[src/rtl/calc_pkg.sv]
// Shared constants, state type and small helpers for the 4x4 keypad scanner.
package calc_pkg;

  localparam int KEY_ROWS   = 4;
  localparam int KEY_COLS   = 4;
  localparam int KEY_CODE_W = 4;

  typedef enum logic [1:0] {
    SCAN     = 2'd0,
    DEBOUNCE = 2'd1,
    HOLD     = 2'd2
  } scan_state_e;

  // Position of the set bit; only meaningful when exactly one bit is set.
  function automatic logic [1:0] onehot_index(input logic [KEY_ROWS-1:0] onehot);
    logic [1:0] idx;
    idx = 2'd0;
    for (int i = 0; i < KEY_ROWS; i++) begin
      if (onehot[i]) idx = 2'(i);
    end
    return idx;
  endfunction

  function automatic logic [KEY_COLS-1:0] col_drive(input logic [1:0] col);
    return ~(KEY_COLS'(1) << col);
  endfunction

endpackage

[src/rtl/rise_detect.sv]
// One-clk pulse on a 0->1 transition of a signal synchronous to clk.
// The history flop resets high so a level already high at reset release is not an edge.
module rise_detect (
  input  logic clk,
  input  logic rst,
  input  logic i_in,
  output logic o_pulse
);

  logic r_prev;

  // NOTE: state flops use non-blocking assignment so every flop samples pre-edge values.
  always_ff @(posedge clk) begin
    if (rst) r_prev <= 1'b1;
    else     r_prev <= i_in;
  end

  assign o_pulse = i_in & ~r_prev;

endmodule

[src/rtl/keypad_scan.sv]
// 4x4 matrix keypad scanner: rotates an active-low column drive on each 1 kHz tick,
// debounces a single pressed key, reports it once, and waits for a debounced release.
module keypad_scan
  import calc_pkg::*;
#(
  parameter int DEB_TICKS = 20
) (
  input  logic                  clk,
  input  logic                  rst,
  input  logic                  clk_1k,
  input  logic [KEY_ROWS-1:0]   row_in,
  output logic [KEY_COLS-1:0]   col_out,
  output logic                  key_valid,
  output logic [KEY_CODE_W-1:0] key_code,
  output logic                  key_held
);

  localparam int               CNT_W   = $clog2(DEB_TICKS + 1);
  localparam logic [CNT_W-1:0] DEB_MAX = CNT_W'(DEB_TICKS);

  logic [KEY_ROWS-1:0]   r_row_meta;
  logic [KEY_ROWS-1:0]   r_row_sync;
  logic                  w_tick;

  scan_state_e           r_state;
  scan_state_e           w_state_nxt;
  logic [1:0]            r_col;
  logic [1:0]            w_col_nxt;
  logic [CNT_W-1:0]      r_cnt;
  logic [CNT_W-1:0]      w_cnt_nxt;
  logic [1:0]            r_cand_row;
  logic [1:0]            w_cand_row_nxt;
  logic [KEY_CODE_W-1:0] r_key_code;
  logic [KEY_CODE_W-1:0] w_key_code_nxt;
  logic                  r_key_held;
  logic                  w_key_held_nxt;
  logic                  r_key_valid;
  logic                  w_key_valid_nxt;
  logic [KEY_COLS-1:0]   r_col_out;

  logic [KEY_ROWS-1:0]   w_rows_low;
  logic                  w_none_low;
  logic                  w_one_low;
  logic [1:0]            w_low_idx;
  logic                  w_same_key;
  logic [CNT_W-1:0]      w_cnt_inc;
  logic [1:0]            w_col_inc;

  // Rows are asynchronous keypad contacts; idle (pulled-up) is all ones.
  always_ff @(posedge clk) begin
    if (rst) begin
      r_row_meta <= '1;
      r_row_sync <= '1;
    end else begin
      r_row_meta <= row_in;
      r_row_sync <= r_row_meta;
    end
  end

  rise_detect u_tick (
    .clk     (clk),
    .rst     (rst),
    .i_in    (clk_1k),
    .o_pulse (w_tick)
  );

  assign w_rows_low = ~r_row_sync;
  assign w_none_low = (w_rows_low == '0);
  assign w_one_low  = ($countones(w_rows_low) == 1);
  assign w_low_idx  = onehot_index(w_rows_low);
  assign w_same_key = w_one_low && (w_low_idx == r_cand_row);
  assign w_cnt_inc  = r_cnt + 1'b1;
  assign w_col_inc  = r_col + 2'd1;

  always_comb begin
    // NOTE: every next value gets its hold default first, so no path can infer a latch.
    w_state_nxt     = r_state;
    w_col_nxt       = r_col;
    w_cnt_nxt       = r_cnt;
    w_cand_row_nxt  = r_cand_row;
    w_key_code_nxt  = r_key_code;
    w_key_held_nxt  = r_key_held;
    w_key_valid_nxt = 1'b0;

    if (w_tick) begin
      unique case (r_state)
        SCAN: begin
          if (w_one_low) begin
            w_cand_row_nxt = w_low_idx;
            w_cnt_nxt      = CNT_W'(1);
            w_state_nxt    = DEBOUNCE;
          end else begin
            w_col_nxt = w_col_inc;
          end
        end

        DEBOUNCE: begin
          if (!w_same_key) begin
            w_cnt_nxt   = '0;
            w_state_nxt = SCAN;
            w_col_nxt   = w_col_inc;
          end else if (r_cnt == DEB_MAX) begin
            // Code is row*4 + col, which is simply the two indices concatenated.
            w_key_code_nxt  = {r_cand_row, r_col};
            w_key_valid_nxt = 1'b1;
            w_key_held_nxt  = 1'b1;
            w_cnt_nxt       = '0;
            w_state_nxt     = HOLD;
          end else begin
            w_cnt_nxt = w_cnt_inc;
          end
        end

        HOLD: begin
          if (!w_none_low) begin
            w_cnt_nxt = '0;
          end else if (w_cnt_inc == DEB_MAX) begin
            w_key_held_nxt = 1'b0;
            w_cnt_nxt      = '0;
            w_state_nxt    = SCAN;
            w_col_nxt      = w_col_inc;
          end else begin
            w_cnt_nxt = w_cnt_inc;
          end
        end

        default: begin
          w_cnt_nxt   = '0;
          w_state_nxt = SCAN;
        end
      endcase
    end
  end

  always_ff @(posedge clk) begin
    if (rst) begin
      r_state     <= SCAN;
      r_col       <= 2'd0;
      r_cnt       <= '0;
      r_cand_row  <= 2'd0;
      r_key_code  <= '0;
      r_key_held  <= 1'b0;
      r_key_valid <= 1'b0;
      r_col_out   <= col_drive(2'd0);
    end else begin
      r_state     <= w_state_nxt;
      r_col       <= w_col_nxt;
      r_cnt       <= w_cnt_nxt;
      r_cand_row  <= w_cand_row_nxt;
      r_key_code  <= w_key_code_nxt;
      r_key_held  <= w_key_held_nxt;
      r_key_valid <= w_key_valid_nxt;
      r_col_out   <= col_drive(w_col_nxt);
    end
  end

  assign col_out   = r_col_out;
  assign key_valid = r_key_valid;
  assign key_code  = r_key_code;
  assign key_held  = r_key_held;

  a_one_col_driven: assert property (@(posedge clk) disable iff (rst) $onehot(~col_out));
  a_valid_implies_held: assert property (@(posedge clk) disable iff (rst) key_valid |-> key_held);

endmodule

[config.mk]
export PLATFORM = asap7
export DESIGN_NAME = keypad_scan
export DESIGN_NICKNAME = d
export VERILOG_FILES = /design/src/rtl/calc_pkg.sv /design/src/rtl/rise_detect.sv /design/src/rtl/keypad_scan.sv
export SDC_FILE = /design/constraint.sdc
export NUM_CORES = 1
export LEC_CHECK = 0
export ABC_AREA = 1
export BUFFER_PORTS_ARGS = -buffer_cell BUFx2_ASAP7_75t_R
export CAP_MARGIN = 25
export CORE_ASPECT_RATIO = 0.5
export CORE_UTILIZATION = 25
export CORNER = TC
export CTS_CLUSTER_DIAMETER = 15
export DETAILED_ROUTE_END_ITERATION = 12
export GPL_TIMING_DRIVEN = 0
export PLACE_DENSITY = 0.53
export RECOVER_POWER = 50
export SKIP_LAST_GASP = 1
export SLEW_MARGIN = 0
export SYNTH_ARGS = -nofsm -noshare
export SYNTH_HDL_FRONTEND = slang
export SYNTH_SLANG_ARGS = --single-unit
export TNS_END_PERCENT = 5
[constraint.sdc]
# times in ps, capacitances in fF
create_clock -name clk -period 281 [get_ports clk]
set_input_delay 14.05 -clock clk [delete_from_list [all_inputs] [get_ports clk]]
set_output_delay 14.05 -clock clk [all_outputs]
set_load 3 [all_outputs]
[asap7_excerpts/config.mk]
# From asap7/config.mk (excerpt)
# The design's config.mk overrides what is set with ?=.
export DONT_USE_CELLS          = *x1p*_ASAP7* *xp*_ASAP7*
export DONT_USE_CELLS          += SDF* ICG*
export IO_PLACER_H             ?= M4
export IO_PLACER_V             ?= M5
export PLACE_DENSITY ?= 0.60
export MIN_ROUTING_LAYER       ?= M2
export MIN_CLK_ROUTING_LAYER   ?= M4
export MAX_ROUTING_LAYER       ?= M7
[asap7_excerpts/tech.lef]
# From asap7/lef/asap7_tech_1x_201209.lef (excerpt)
LAYER M2
  TYPE ROUTING ;
  DIRECTION HORIZONTAL ;
  WIDTH 0.018 ;
  PITCH 0.045 0.036 ;
END M2
LAYER M3
  TYPE ROUTING ;
  DIRECTION VERTICAL ;
  PITCH 0.036 ;
  WIDTH 0.018 ;
END M3
LAYER M4
  TYPE ROUTING ;
  DIRECTION HORIZONTAL ;
  PITCH 0.048 ;
  WIDTH 0.024 ;
END M4
LAYER M5
  TYPE ROUTING ;
  DIRECTION VERTICAL ;
  PITCH 0.048 ;
  WIDTH 0.024 ;
END M5
LAYER M6
  TYPE ROUTING ;
  DIRECTION HORIZONTAL ;
  PITCH 0.064 ;
  WIDTH 0.032 ;
END M6
LAYER M7
  TYPE ROUTING ;
  DIRECTION VERTICAL ;
  PITCH 0.064 ;
  WIDTH 0.032 ;
  TYPE ROUTING ;
  DIRECTION VERTICAL ;
END M7
# From asap7/lef/asap7sc7p5t_28_R_1x_220121a.lef (excerpt)
SITE asap7sc7p5t
  CLASS CORE ;
  SIZE 0.054 BY 0.270 ;
END asap7sc7p5t
[asap7_excerpts/setRC.tcl]
# From asap7/setRC.tcl (excerpt)
# kohm/um and fF/um, for estimates until the routed wires are extracted.
set_layer_rc -layer M2 -resistance 4.62311E-02 -capacitance 1.84542E-01
set_layer_rc -layer M3 -resistance 3.63251E-02 -capacitance 1.53955E-01
set_layer_rc -layer M4 -resistance 2.03083E-02 -capacitance 1.89434E-01
set_layer_rc -layer M5 -resistance 1.93005E-02 -capacitance 1.71593E-01
set_layer_rc -layer M6 -resistance 1.18619E-02 -capacitance 1.76146E-01
set_layer_rc -layer M7 -resistance 1.25311E-02 -capacitance 1.47030E-01
set_wire_rc -signal -resistance 3.23151E-02 -capacitance 1.73323E-01
set_wire_rc -clock -resistance 5.13971E-02 -capacitance 1.44549E-01
[asap7_excerpts/cells.lib]
/* Excerpt of the cell library that the flow read, with its values unchanged. It holds, for a
   selection of cell families, the type with the most total area after synthesis of run 1. It also
   covers part of the worst setup path after layout of run 1. Some of that path's arcs have their
   delay table, in full. The other tables are samples, cut to their first index points. All files
   have the units and conditions of the first. Other cells, attributes and tables are omitted. */
/* asap7/lib/NLDM/asap7sc7p5t_AO_RVT_TT_nldm_211120.lib.gz */
library (asap7sc7p5t_AO_RVT_TT_nldm_211120) {
  delay_model : table_lookup;
  capacitive_load_unit (1,ff);
  leakage_power_unit : "1pW";
  time_unit : "1ps";
  voltage_unit : "1V";
  nom_temperature : 25;
  nom_voltage : 0.7;
  operating_conditions (PVT_0P7V_25C) {
    process : 1;
    temperature : 25;
    voltage : 0.7;
  }
  lu_table_template (delay_template_7x7_x1) {
    variable_1 : input_net_transition;
    variable_2 : total_output_net_capacitance;
  }
  cell (AO21x1_ASAP7_75t_R) {
    area : 0.08748;
    pin (Y) {
      direction : output;
      function : "(A1 * A2) + (B)";
      timing () {
        related_pin : "A1";
        timing_sense : positive_unate;
        timing_type : combinational;
        cell_fall (delay_template_7x7_x1) {
          index_1 ("5, 10, 20, 40, 80, 160, 320");
          index_2 ("0.72, 1.44, 2.88, 5.76, 11.52, 23.04, 46.08");
          values ( \
            "19.7031, 22.7409, 27.9998, 37.6705, 56.4655, 93.8288, 168.438", \
            "21.1685, 24.2102, 29.479, 39.152, 57.9507, 95.3155, 169.927", \
            "24.4273, 27.4572, 32.7291, 42.4191, 61.2048, 98.5724, 173.187", \
            "29.9196, 33.0527, 38.3962, 48.1216, 66.9248, 104.294, 178.916", \
            "37.4254, 40.6912, 46.1233, 55.9614, 74.99, 112.415, 187.007", \
            "47.9508, 51.4268, 57.055, 66.9553, 86.0345, 123.617, 198.318", \
            "62.997, 66.9094, 72.9047, 83.1086, 101.932, 139.464, 214.216" \
          );
        }
      }
    }
    pin (A1) {
      direction : input;
      capacitance : 0.556025;
    }
    pin (A2) {
      direction : input;
      capacitance : 0.57002;
    }
    pin (B) {
      direction : input;
      capacitance : 0.570737;
    }
  }
}
/* asap7/lib/NLDM/asap7sc7p5t_INVBUF_RVT_TT_nldm_220122.lib.gz */
library (asap7sc7p5t_INVBUF_RVT_TT_nldm_211120) {
  lu_table_template (delay_template_7x7_x1) {
    variable_1 : input_net_transition;
    variable_2 : total_output_net_capacitance;
  }
  cell (INVx2_ASAP7_75t_R) {
    area : 0.05832;
    pin (Y) {
      direction : output;
      function : "!A";
      timing () {
        related_pin : "A";
        timing_sense : negative_unate;
        timing_type : combinational;
        cell_fall (delay_template_7x7_x1) {
          index_1 ("5, 10, 20, 40, 80, 160, 320");
          index_2 ("1.44, 2.88, 5.76, 11.52, 23.04, 46.08, 92.16");
          values ( \
            "5.72438, 8.12161, 12.8499, 22.1735, 40.862, 78.2716, 153.012", \
            "7.30973, 9.83937, 14.5092, 23.8839, 42.5137, 79.938, 154.639", \
            "9.59509, 12.9774, 18.1067, 27.4291, 46.1422, 83.5147, 158.124", \
            "12.5998, 17.2747, 24.2315, 34.7631, 53.3924, 90.5851, 165.239", \
            "16.4394, 22.9061, 32.6405, 46.77, 67.9027, 104.956, 179.416", \
            "21.1929, 30.1373, 43.4081, 62.7872, 91.71, 134.283, 208.809", \
            "26.7563, 38.9331, 57.5861, 84.5454, 124.127, 182.486, 267.653" \
          );
        }
      }
    }
    pin (A) {
      direction : input;
      capacitance : 1.19281;
    }
  }
}
/* asap7/lib/NLDM/asap7sc7p5t_SEQ_RVT_TT_nldm_220123.lib */
library (asap7sc7p5t_SEQ_RVT_TT_nldm_220123) {
  lu_table_template (delay_template_7x7) {
    variable_1 : input_net_transition;
    variable_2 : total_output_net_capacitance;
  }
  power_lut_template (passive_power_template_7x1) {
    variable_1 : input_transition_time;
  }
  cell (DFFHQNx1_ASAP7_75t_R) {
    area : 0.2916;
    leakage_power () {
      value : 229.737;
    }
    pin (QN) {
      direction : output;
      function : "IQN";
    }
    pin (CLK) {
      direction : input;
      capacitance : 0.474736;
      internal_power () {
        when : "(!D * !QN)";
        fall_power (passive_power_template_7x1) {
          index_1 ("5, 10");
          values ( \
            "0.573837, 0.570405" \
          );
        }
      }
    }
    pin (D) {
      direction : input;
      capacitance : 0.558822;
    }
    ff (IQN,IQNN) {
      clocked_on : "CLK";
      next_state : "!D";
    }
  }
  cell (DFFHQNx2_ASAP7_75t_R) {
    area : 0.30618;
    pin (QN) {
      direction : output;
      function : "IQN";
      timing () {
        related_pin : "CLK";
        timing_sense : non_unate;
        timing_type : rising_edge;
        cell_fall (delay_template_7x7) {
          index_1 ("5, 10, 20, 40, 80, 160, 320");
          index_2 ("1.44, 2.88, 5.76, 11.52, 23.04, 46.08, 92.16");
          values ( \
            "56.9558, 62.9899, 72.3888, 86.116, 108.148, 147.468, 223.07", \
            "58.7106, 64.7409, 74.138, 87.8668, 109.908, 149.25, 224.819", \
            "62.0202, 68.0518, 77.445, 91.1746, 113.219, 152.559, 228.128", \
            "67.6857, 73.7106, 83.1076, 96.8401, 118.874, 158.205, 233.794", \
            "75.4957, 81.5261, 90.9239, 104.661, 126.75, 166.058, 241.624", \
            "85.8979, 91.923, 101.313, 115.049, 137.086, 176.45, 252.002", \
            "99.8237, 105.834, 115.222, 128.96, 151.034, 190.395, 266.077" \
          );
        }
      }
    }
    pin (CLK) {
      direction : input;
      capacitance : 0.474859;
    }
    pin (D) {
      direction : input;
      capacitance : 0.559029;
    }
    ff (IQN,IQNN) {
      clocked_on : "CLK";
      next_state : "!D";
    }
  }
}
/* asap7/lib/NLDM/asap7sc7p5t_SIMPLE_RVT_TT_nldm_211120.lib.gz */
library (asap7sc7p5t_SIMPLE_RVT_TT_nldm_211120) {
  cell (NAND2x1_ASAP7_75t_R) {
    area : 0.08748;
    leakage_power () {
      value : 91.2355;
    }
    pin (Y) {
      direction : output;
      function : "(!A) + (!B)";
    }
    pin (A) {
      direction : input;
      capacitance : 0.990183;
    }
    pin (B) {
      direction : input;
      capacitance : 0.990331;
    }
  }
  cell (NOR2x1_ASAP7_75t_R) {
    area : 0.08748;
    leakage_power () {
      value : 82.0628;
    }
    pin (Y) {
      direction : output;
      function : "(!A * !B)";
    }
    pin (A) {
      direction : input;
      capacitance : 1.00136;
    }
    pin (B) {
      direction : input;
      capacitance : 1.01718;
    }
  }
}
-- After elaboration in Yosys (flattened, before gate mapping)
Index checks and enable logic that the tools add are counted.
- output and inout bits: 10
- memories kept: 0
- RAM bits: 0
- word-level logic and storage cells: 73
- memory bits (read-only): 0
- bits in latches: 0
- input port bits: 7
- flip-flop bits (word level): 30
- multipliers: 0
- add/subtract/negate cells: 5
- divide/modulo/power cells: 0
- shift operators: 1
- magnitude comparators: 0
- bitwise gates (word level): 7
- equality and inequality tests: 12
- reductions and logical operators: 10
- mux-type cells: 27
- operators by type and width (cell ; count):
    $mux W5 ; 5
    $mux W2 ; 12
    $pmux W5 S3 ; 1
    $pmux W2 S3 ; 2
    $eq A5 B5 Y1 const B ; 2
    $ne A2 B2 Y1 const B ; 5
    $not A4 Y4 ; 2
    $mux W1 ; 6
    $reduce_and A6 Y1 ; 1
    $add A5 B1 Y5 const B ; 1
    $reduce_and A5 Y1 ; 1
    $add A1 B1 Y2 ; 2
    $logic_not A4 Y1 ; 1
    $not A1 Y1 ; 4
    $reduce_and A4 Y1 ; 1
    $reduce_or A4 Y1 ; 1
    $shl A1 B2 Y4 const A ; 1
    $add A2 B2 Y3 ; 1
    $eq A3 B1 Y1 const B ; 1
    $ne A3 B3 Y1 const B ; 1
    $reduce_and A3 Y1 ; 1
    $add A2 B1 Y2 const B ; 1
    $eq A2 B1 Y1 const B ; 1
    $eq A2 B2 Y1 ; 1
    other kinds (7) ; 7

-- Longest topological paths before layout
Gate-level depths: netlist of run 1.
- depth in word-level cells: 11
- mapped depth: 11
- depth with buffers taken out: 11

-- Modules after synthesis
Synthesis of run 1 repeated with hierarchy kept, for this count alone.
- cells, all modules: 195
- area total of the unflattened synthesis: 24.086 um2
- by module, submodules not included (module ; area each (um2) ; seq. area each (um2) ; cells each ; instances):
    keypad_scan ; 23.401 ; 8.456 ; 190 ; 1
    rise_detect ; 0.685 ; 0.292 ; 5 ; 1

-- Worst setup path before layout of run 1
No wires, ideal clock.
- path type: reg-to-reg
- from: register r_row_sync[3]
- to: register r_col_out[3] (netlist: col_out[3])
- setup time: 20.3 ps
- period minus slack after synthesis: 285.9 ps
- required time: 260.7 ps
- cell stages (with the launch flop): 10
- slack: -4.9 ps
- path buffers: 0
- data arrival time: 265.5 ps
- cell sequence: DFFHQNx1 INVx1 OAI21x1 NAND2x1 AOI21x1 NAND3x2 NAND2x2 XOR2x2 INVx3 NAND2x2
- word-level cells in the longest chain between the ends: 10
- elaborated cells between the ends (all ways): 15
- classes of those cells: add/sub (2); eq/ne (2); shift (1); mux (6); bitwise (2); reduce/logical (2)
- ends and longest elaborated chain (element ; RTL line ; text):
    start, declared ; keypad_scan.sv:22 ; logic [KEY_ROWS-1:0] r_row_sync;
    start signal, assigned ; keypad_scan.sv:56 ; r_row_sync <= r_row_meta;
    $not A4 Y4 * ; keypad_scan.sv:67 ; assign w_rows_low = ~r_row_sync;
    $add A1 B1 Y2 (implied by the code) ; keypad_scan.sv:69 ; assign w_one_low = ($countones(w_rows_low) == 1);
    $add A2 B2 Y3 (implied by the code) ; keypad_scan.sv:69 ;
    $eq A3 B1 Y1 ; keypad_scan.sv:69 ;
    $logic_and A1 B1 Y1 ; keypad_scan.sv:71 ; assign w_same_key = w_one_low && (w_low_idx == r_cand_row);
    $mux W2 ; keypad_scan.sv:98 ; if (!w_same_key) begin
    $pmux W2 S3 * ; keypad_scan.sv:86 ; unique case (r_state)
    $mux W2 * ; keypad_scan.sv:85 ; if (w_tick) begin
    $shl A1 B2 Y4 * ; calc_pkg.sv:25 ; return ~(KEY_COLS'(1) << col);
    $not A4 Y4 * ; calc_pkg.sv:25 ;
    end signal, assigned ; keypad_scan.sv:144 ; r_col_out <= col_drive(2'd0);
    end signal, assigned ; keypad_scan.sv:153 ; r_col_out <= col_drive(w_col_nxt);
    end, declared ; keypad_scan.sv:39 ; logic [KEY_COLS-1:0] r_col_out;
Mark *: on every way between the ends. The rest lies on a longest branch, timed or not.
A chain may end at the register's enable or synchronous reset.

-- Final worst setup path of run 1
- from: register r_row_sync[3]
- to: register r_state[1]
- word-level cells in the longest chain between the ends: 7
- elaborated cells between the ends (all ways): 14
- classes of those cells: add/sub (2); eq/ne (5); mux (3); bitwise (1); reduce/logical (3)
- ends and longest elaborated chain (element ; RTL line ; text):
    $not A4 Y4 * ; keypad_scan.sv:67 ;
    $add A1 B1 Y2 (implied by the code) ; keypad_scan.sv:69 ;
    $add A2 B2 Y3 (implied by the code) ; keypad_scan.sv:69 ;
    $eq A3 B1 Y1 ; keypad_scan.sv:69 ;
    $logic_and A1 B1 Y1 ; keypad_scan.sv:71 ;
    $ne A3 B3 Y1 (no line) / $mux W2 (equally long branches) ; - ;
    $reduce_and A5 Y1 (no line) / $pmux W2 S3 (equally long branches) ; - ;
    end signal, assigned ; keypad_scan.sv:146 ; r_state <= w_state_nxt;
    end, declared ; keypad_scan.sv:25 ; scan_state_e r_state;
Marked as above.

-- Cells and area after synthesis of run 1, for the excerpt's cell types
- instances and area (cell type ; count ; area (um2)):
    DFFHQNx1 ; 30 ; 8.748
    NAND2x1 ; 27 ; 2.362
    NOR2x1 ; 21 ; 1.837
    AO21x1 ; 7 ; 0.612
    INVx2 ; 1 ; 0.058
    other types (22) ; 112 ; 10.833
    total ; 198 ; 24.451

-- Worst setup path after layout of run 1, arc by arc
Loads are pin plus wire capacitance. Wire resistance can move a delay away from a plain table lookup.
- path type: reg-to-reg
- launch clock arrival: 53.0 ps
- arc by arc (cell type ; timing arc ; edges ; wire delay to the input (ps) ; slew at the input (ps) ; fanout ; load (fF) ; cell delay (ps)):
    DFFHQNx2 ; CLK -> QN ; rise -> fall ; 0.0 ; 19.4 ; 5 ; 7.08 ; 80.0
    NOR2x2 ; B -> Y ; fall -> rise ; 1.0 ; 46.6 ; 5 ; 5.17 ; 27.6
    AND2x4 ; A -> Y ; rise -> rise ; 0.3 ; 35.7 ; 3 ; 4.85 ; 27.7
    INVx2 ; A -> Y ; rise -> fall ; 0.3 ; 17.1 ; 2 ; 2.21 ; 10.5
    AOI21x1 ; A1 -> Y ; fall -> rise ; 0.1 ; 11.8 ; 3 ; 4.18 ; 25.1
    NOR2x2 ; B -> Y ; rise -> fall ; 0.4 ; 44.2 ; 5 ; 5.85 ; 27.1
    INVx3 ; A -> Y ; fall -> rise ; 0.8 ; 40.5 ; 5 ; 4.65 ; 20.7
    NOR2x1 ; B -> Y ; rise -> fall ; 0.6 ; 25.4 ; 1 ; 0.58 ; 12.0
    AO21x1 ; A1 -> Y ; fall -> fall ; 0.0 ; 16.9 ; 1 ; 1.20 ; 25.4
    AOI21x1 ; B -> Y ; fall -> rise ; 0.1 ; 13.6 ; 1 ; 0.67 ; 12.7
- data arrival time: 325.5 ps
- required time: 322.7 ps
- slack: -2.8 ps

==> impl_metrics.tcl, run 1 <==
set metrics [dict create \
    run_status "finished, violations left" \
    violations "setup timing" \
    fmax_ghz 3.52 \
    cp-end-kind "register" \
    drt_iter0_drc 14 \
    synth_top_area_share_pct 35.8 \
    die-area_um2 144 \
    path_delay_family "simple AND/OR/NAND/NOR gates" \
    r2r-start "r_row_sync[3]" \
    routed_wl_um 411 \
    grt_pass1_vias 1621 \
    grt_first_pass_wirelength_um 689 \
    power.density_nw_per_um2 9180 \
    drv_cap 0 \
    vias 1627 \
    drtAntennaViolNets 0 \
    postSynthCellCount 198 \
    critical_path_class "reg2reg" \
    drive_gt1_share_pct 36.3 \
    clk_pin_slew_ps 19 \
    p_total_uw 275 \
    nNetsFinal 251 \
    finClkSkew_ps 3.16 \
    yosys-top-cells-area "DFFHQNx1 (36%), NAND2x1 (9.7%), NOR2x1 (7.5%)" \
    min_path_type "in2reg" \
    r2r_slack_ps -3 \
    synth_top_cell_by_area "DFFHQNx1" \
    clock_latency_ps 54 \
    drc_errors 0 \
    portBuffers 16 \
    crit_chain "NOR2x2, AND2x4, INVx2, AOI21x1, NOR2x2, INVx3, NOR2x1, AO21x1, AOI21x1" \
    place_ws_ps -17.3 \
    fin_util_pct 31.8 \
    tightest_slew_ps 78.7 \
    initial_core_util_pct 26.0 \
    drv_slew 0 \
    cts_tree "done" \
    min_to "r_col[0]" \
    hold_viol_final 0 \
    rsz0062_at_grt "true" \
    hold_start "rst" \
    synth_comb_area_leader "simple AND/OR/NAND/NOR gates" \
    finalSetupViolCount 6 \
    setup_slack_ps -2.80 \
    ys_seq_area_share_pct 35.8 \
    yosys.area_share.simple_pct 36.7 \
    io_pins 17 \
    yosysUniqueCellTypes 27 \
    p_leak_nw 27.6 \
    clk_path_buf_depth 2 \
    final_cells 295 \
    critPathMaxFanout 5 \
    path_buf_inv 2 \
    synth_compound_area_share_pct 15.9 \
    finalCriticalPeriod_ps 284 \
    synth_fa_ha_area_share_pct 0 \
    gp_congestion 0.513 \
    arrival_ps 325 \
    required_ps 323 \
    htreeDepth 2 \
    async_reset_ff_share_pct 0 \
    dpl.hpwl_um 318 \
    ir_drop_v 0.00162 \
    grt_max_degree 11 \
    syn_to_final_growth_pct 22.5 \
    dp.cells 264 \
    track_usage_pct 3.79 \
    overflow 0 \
    cts_inserted_buffers 5 \
    coreArea_um2 94.0 \
    synth-xor-area-share_pct 3.28 \
    synthFlopType "DFFHQNx1" \
    synth_area_per_cell_um2 0.123 \
    antenna_cells 0 \
    yosysWarnings 1 \
    cts-root-buf "BUFx4" \
    cts_sinks 30 \
    syn_nets 205 \
    crit_slowest_cell "DFFHQNx2" \
    rr_endpoint "r_state[1]" \
    yosys_register_bits 30 \
    die_x_um 16.0 \
    dr.pass1.iters 2 \
    routed_via_density 5.52 \
    r2r_cells 9 \
    slew_headroom_pct 75.4 \
    finalCritPeriodShare_pct 101 \
    synth_area_um2 24.5 \
    cpPeakStageDelay_ps 80 \
    wire_per_inst_um 1.39 \
    critPathLaunchType "register" \
    whs_path_depth 3 \
    rows 25 \
    die_y_um 8.99 \
    holdWs_ps 2.00 \
    synth_common_cells "INVx1 (33), DFFHQNx1 (30), NAND2x1 (27)" \
    synth_most_common_cell "INVx1" \
]
registers in the layout, summed over array words and instances, names as in the netlist, 2 cells and up:
signal,count
key_code,4
r_state,2
r_cnt,5
r_row_sync,4
r_cand_row,2
col_out,4
r_row_meta,4
r_col,2
how the worst max path moves through the flow:
stage,from,end,cells past startpoint,slack (ps)
detailed placement,r_row_sync[3],col_out[1],9,-17
global placement,r_row_sync[3],col_out[1],9,-18
global route,r_row_sync[3],r_state[1],9,-11
CTS,r_row_sync[3],col_out[1],9,-4
floorplan,r_row_sync[3],col_out[3],8,4
finish,r_row_sync[3],r_state[1],9,-3
worst reg2reg max path, stage by stage (launching register included):
cell and delay [ps]:
DFFHQNx2 80, NOR2x2 29, AND2x4 28, INVx2 11
AOI21x1 25, NOR2x2 28, INVx3 21, NOR2x1 13
AO21x1 25, AOI21x1 13
cells in the final DEF (no fill, tap or decap), drive strengths merged:
cell,instances
AND2,7
AND3,5
AND4,1
AO21,7
AOI21,14
AOI211,1
BUF,51
DFFHQN,30
INV,36
NAND2,32
NAND3,5
NOR2,25
NOR3,2
OA21,3
OAI21,10
OR2,6
OR3,2
OR4,3
XOR2,5
per-stage QoR:
step / cell area, µm² / TNS [ps]
2_1_floorplan: 24.5 / 0
3_3_place_gp: 27.1 / -160
3_5_place_dp: 27.1 / -166
4_1_cts: 29.4 / -22.3
5_1_grt: 29.9 / -126
6_report: 29.9 / -5.75
where the power goes:
part | switching, mW | internal [mW] | leakage (nW)
sequential | 0.00293 | 0.130 | 6.69
combinational | 0.0272 | 0.0198 | 19.9
clock | 0.0436 | 0.0515 | 1.01
what timing repair did:
item,4_1_cts,5_1_grt
gates resized for setup,4,1
hold buffers,12,0
setup buffers,5,6
pin swaps,3,9
setup endpoints to repair,14,14
hold endpoints to repair,10,0
cell families (layout without fill, tap and decap cells):
logic type             Yosys count  after routing
buffers and inverters           40             87
AND/OR/NAND/NOR                 88             88
XOR/XNOR                         5              5
flip-flops                      30             30
AO/OA/AOI/OAI                   35             35
area by class of cell:
| class | instances | area [µm²] |
|---|---|---|
| Buffer | 4 | 0.437 |
| Clock buffer | 8 | 0.860 |
| Fill cell | 470 | 64.1 |
| Inverter | 36 | 1.68 |
| Multi-Input combinational cell | 128 | 13.7 |
| Sequential cell | 30 | 8.78 |
| Tap cell | 50 | 1.46 |
| Timing Repair Buffer | 39 | 3.00 |
metal layers:
layer	routed length, µm	vias up	track usage [%]
M1	-	702	-
M6	0	0	0
M4	16	23	0.946
M3	204	44	7.87
M5	19	0	1.81
M2	170	858	7.76
M7	0	-	0
Note: power is estimated with default switching activity, not from simulation.
==> run 2, diff against run 1 <==
SETUP_SLACK_MARGIN = 15.0   (was default)
==> run 2 against run 1 <==
  * The flow still finishes with violations (setup timing)
  * Critical path type unchanged
  * Fmax down 0.26%
  * Die area stayed put
  * Clock power increased by 25%
  * Combinational power down 3%
==> impl_metrics.tcl, run 2 (synthesis results as in run 1) <==
set metrics [dict create \
    cts-root-buf "BUFx4" \
    syn_to_final_growth_pct 22.4 \
    die_x_um 16.0 \
    nNetsFinal 246 \
    route.m4.wl_um 14 \
    arrival_ps 327 \
    cpPeakStageDelay_ps 81 \
    cts_tree "done" \
    critPathMaxFanout 5 \
    drv_cap 0 \
    fin_area_um2 29.9 \
    grt_max_degree 11 \
    grtUsagem3_pct 7.47 \
    htreeDepth 2 \
    top_usage_layer "M2" \
    slew_headroom_pct 74.5 \
    crit_chain "NOR2x2, AND2x4, INVx2, AOI21x1, NOR2x2, INVx3, NOR2x1, AO21x1, AOI21x1" \
    drt_iter0_drc 36 \
    die_y_um 8.99 \
    rsz0062_at_grt "true" \
    clk_pin_slew_ps 21 \
    tightest_slew_ps 81.7 \
    wire_per_inst_um 1.38 \
    dr.pass1.iters 3 \
    io_pins 17 \
    crit_cells 9 \
    initial_core_util_pct 26.0 \
    use_m2_pct 7.87 \
    clock_latency_ps 54 \
    finClkSkew_ps 2.56 \
    min_path_type "in2reg" \
    cts_sinks 30 \
    rows 25 \
    p_leak_nw 27.5 \
    critPathLaunchType "register" \
    drv_slew 0 \
    m4_usage_pct 1.14 \
    critical_path_class "reg2reg" \
    hold_viol_final 0 \
    overflow 0 \
    die-area_um2 144 \
    routed_via_density 5.50 \
    placedInstanceArea_um2 27.3 \
    path_buf_inv 2 \
    setup_slack_ps -3.53 \
    wl_m2_um 172 \
    finalCriticalPeriod_ps 285 \
    drtAntennaViolNets 0 \
    drc_errors 0 \
    p_total_uw 298 \
    grt_first_pass_wirelength_um 680 \
    fmax_ghz 3.51 \
    antenna_cells 0 \
    routed-wl-m3_um 192 \
    violations "setup timing" \
    r2r_cells 9 \
    dpl.hpwl_um 317 \
    run_status "finished, violations left" \
    portBuffers 16 \
    layout_commonest_cell "INVx1" \
    power.density_nw_per_um2 9950 \
    drive_gt1_share_pct 35.4 \
    mostFrequentLayoutCells "INVx1 (32), BUFx2 (31), DFFHQNx1 (28), NAND2x1 (26), NOR2x1 (21)" \
    track_usage_pct 3.78 \
    required_ps 323 \
    coreArea_um2 94.0 \
    cts_inserted_buffers 5 \
    cp-end-kind "register" \
    path_delay_family "simple AND/OR/NAND/NOR gates" \
    finalSetupViolCount 4 \
    crit_slowest_cell "DFFHQNx2" \
    routed_wl_um 400 \
    finalCritPeriodShare_pct 101 \
    largest_register_ffs 5 \
    max_flop_register "r_cnt" \
    clk_path_buf_depth 2 \
    grt_pass1_vias 1593 \
    ir_drop_v 0.00242 \
    place_ws_ps -15.9 \
    vias 1596 \
    whs_path_depth 3 \
    gp_congestion 0.522 \
]
==> run 2: changes by cell type in the layout (fill, tap and decap cells not counted), sizes merged <==
cell	delta
BUF	-6
INV	+1
==> run 2: report_power, final <==
group          switching, mW  internal, mW  leakage, nW
Combinational         0.0272        0.0185         19.3
Sequential           0.00322         0.130         6.69
Clock                 0.0468        0.0723         1.46
==> run 2: final timing paths <==
kind / slack, ps / endpoint / from
worst max-delay path: -4 / r_state[1] / r_row_sync[3]
worst min-delay path: 2 / r_col[0] / rst
worst max register to register: -4 / r_state[1] / r_row_sync[3]
worst min register to register: 44 / r_row_sync[3] / r_row_meta[3]
==> run 2: cell type report <==
cell class / count / area, µm²
Fill cell: 425 / 64.1
Timing Repair Buffer: 34 / 2.62
Clock buffer: 7 / 1.02
Sequential cell: 30 / 8.78
Buffer: 4 / 0.437
Clock inverter: 1 / 0.0729
Inverter: 36 / 1.68
Multi-Input combinational cell: 128 / 13.9
Tap cell: 50 / 1.46
==> run 2: what timing repair did <==
action                                  4_1_cts  5_1_grt
endpoints found under the hold margin        10        0
pin swaps                                     8        4
endpoints found under the setup margin       16       16
hold buffers                                 12        0
setup buffers                                 4        2
gates resized for setup                       3        0
==> run 2: through the flow <==
step                utilization, %  std cells  setup TNS, ps  hold slack (ps)
floorplan                        -        198              0             10.6
global placement              29.0        264          -74.1             40.4
detailed placement            29.0        264           -109             40.7
CTS                           31.6        288          -10.7             1.63
global route                  31.8        290           -137             2.42
finish                        31.8        290          -9.34             2.08
==> run 2: routing by layer <==
metal | up-vias | share of wire, %
M5 | 0 | 5.0
M6 | 0 | 0
M4 | 22 | 3.5
M2 | 836 | 43
M1 | 691 | -
M7 | - | 0
M3 | 47 | 48
==> run 2: tightest hold or removal path, stage by stage <==
cell,delay (ps)
BUFx2,13
BUFx2,24
NOR2x2,18
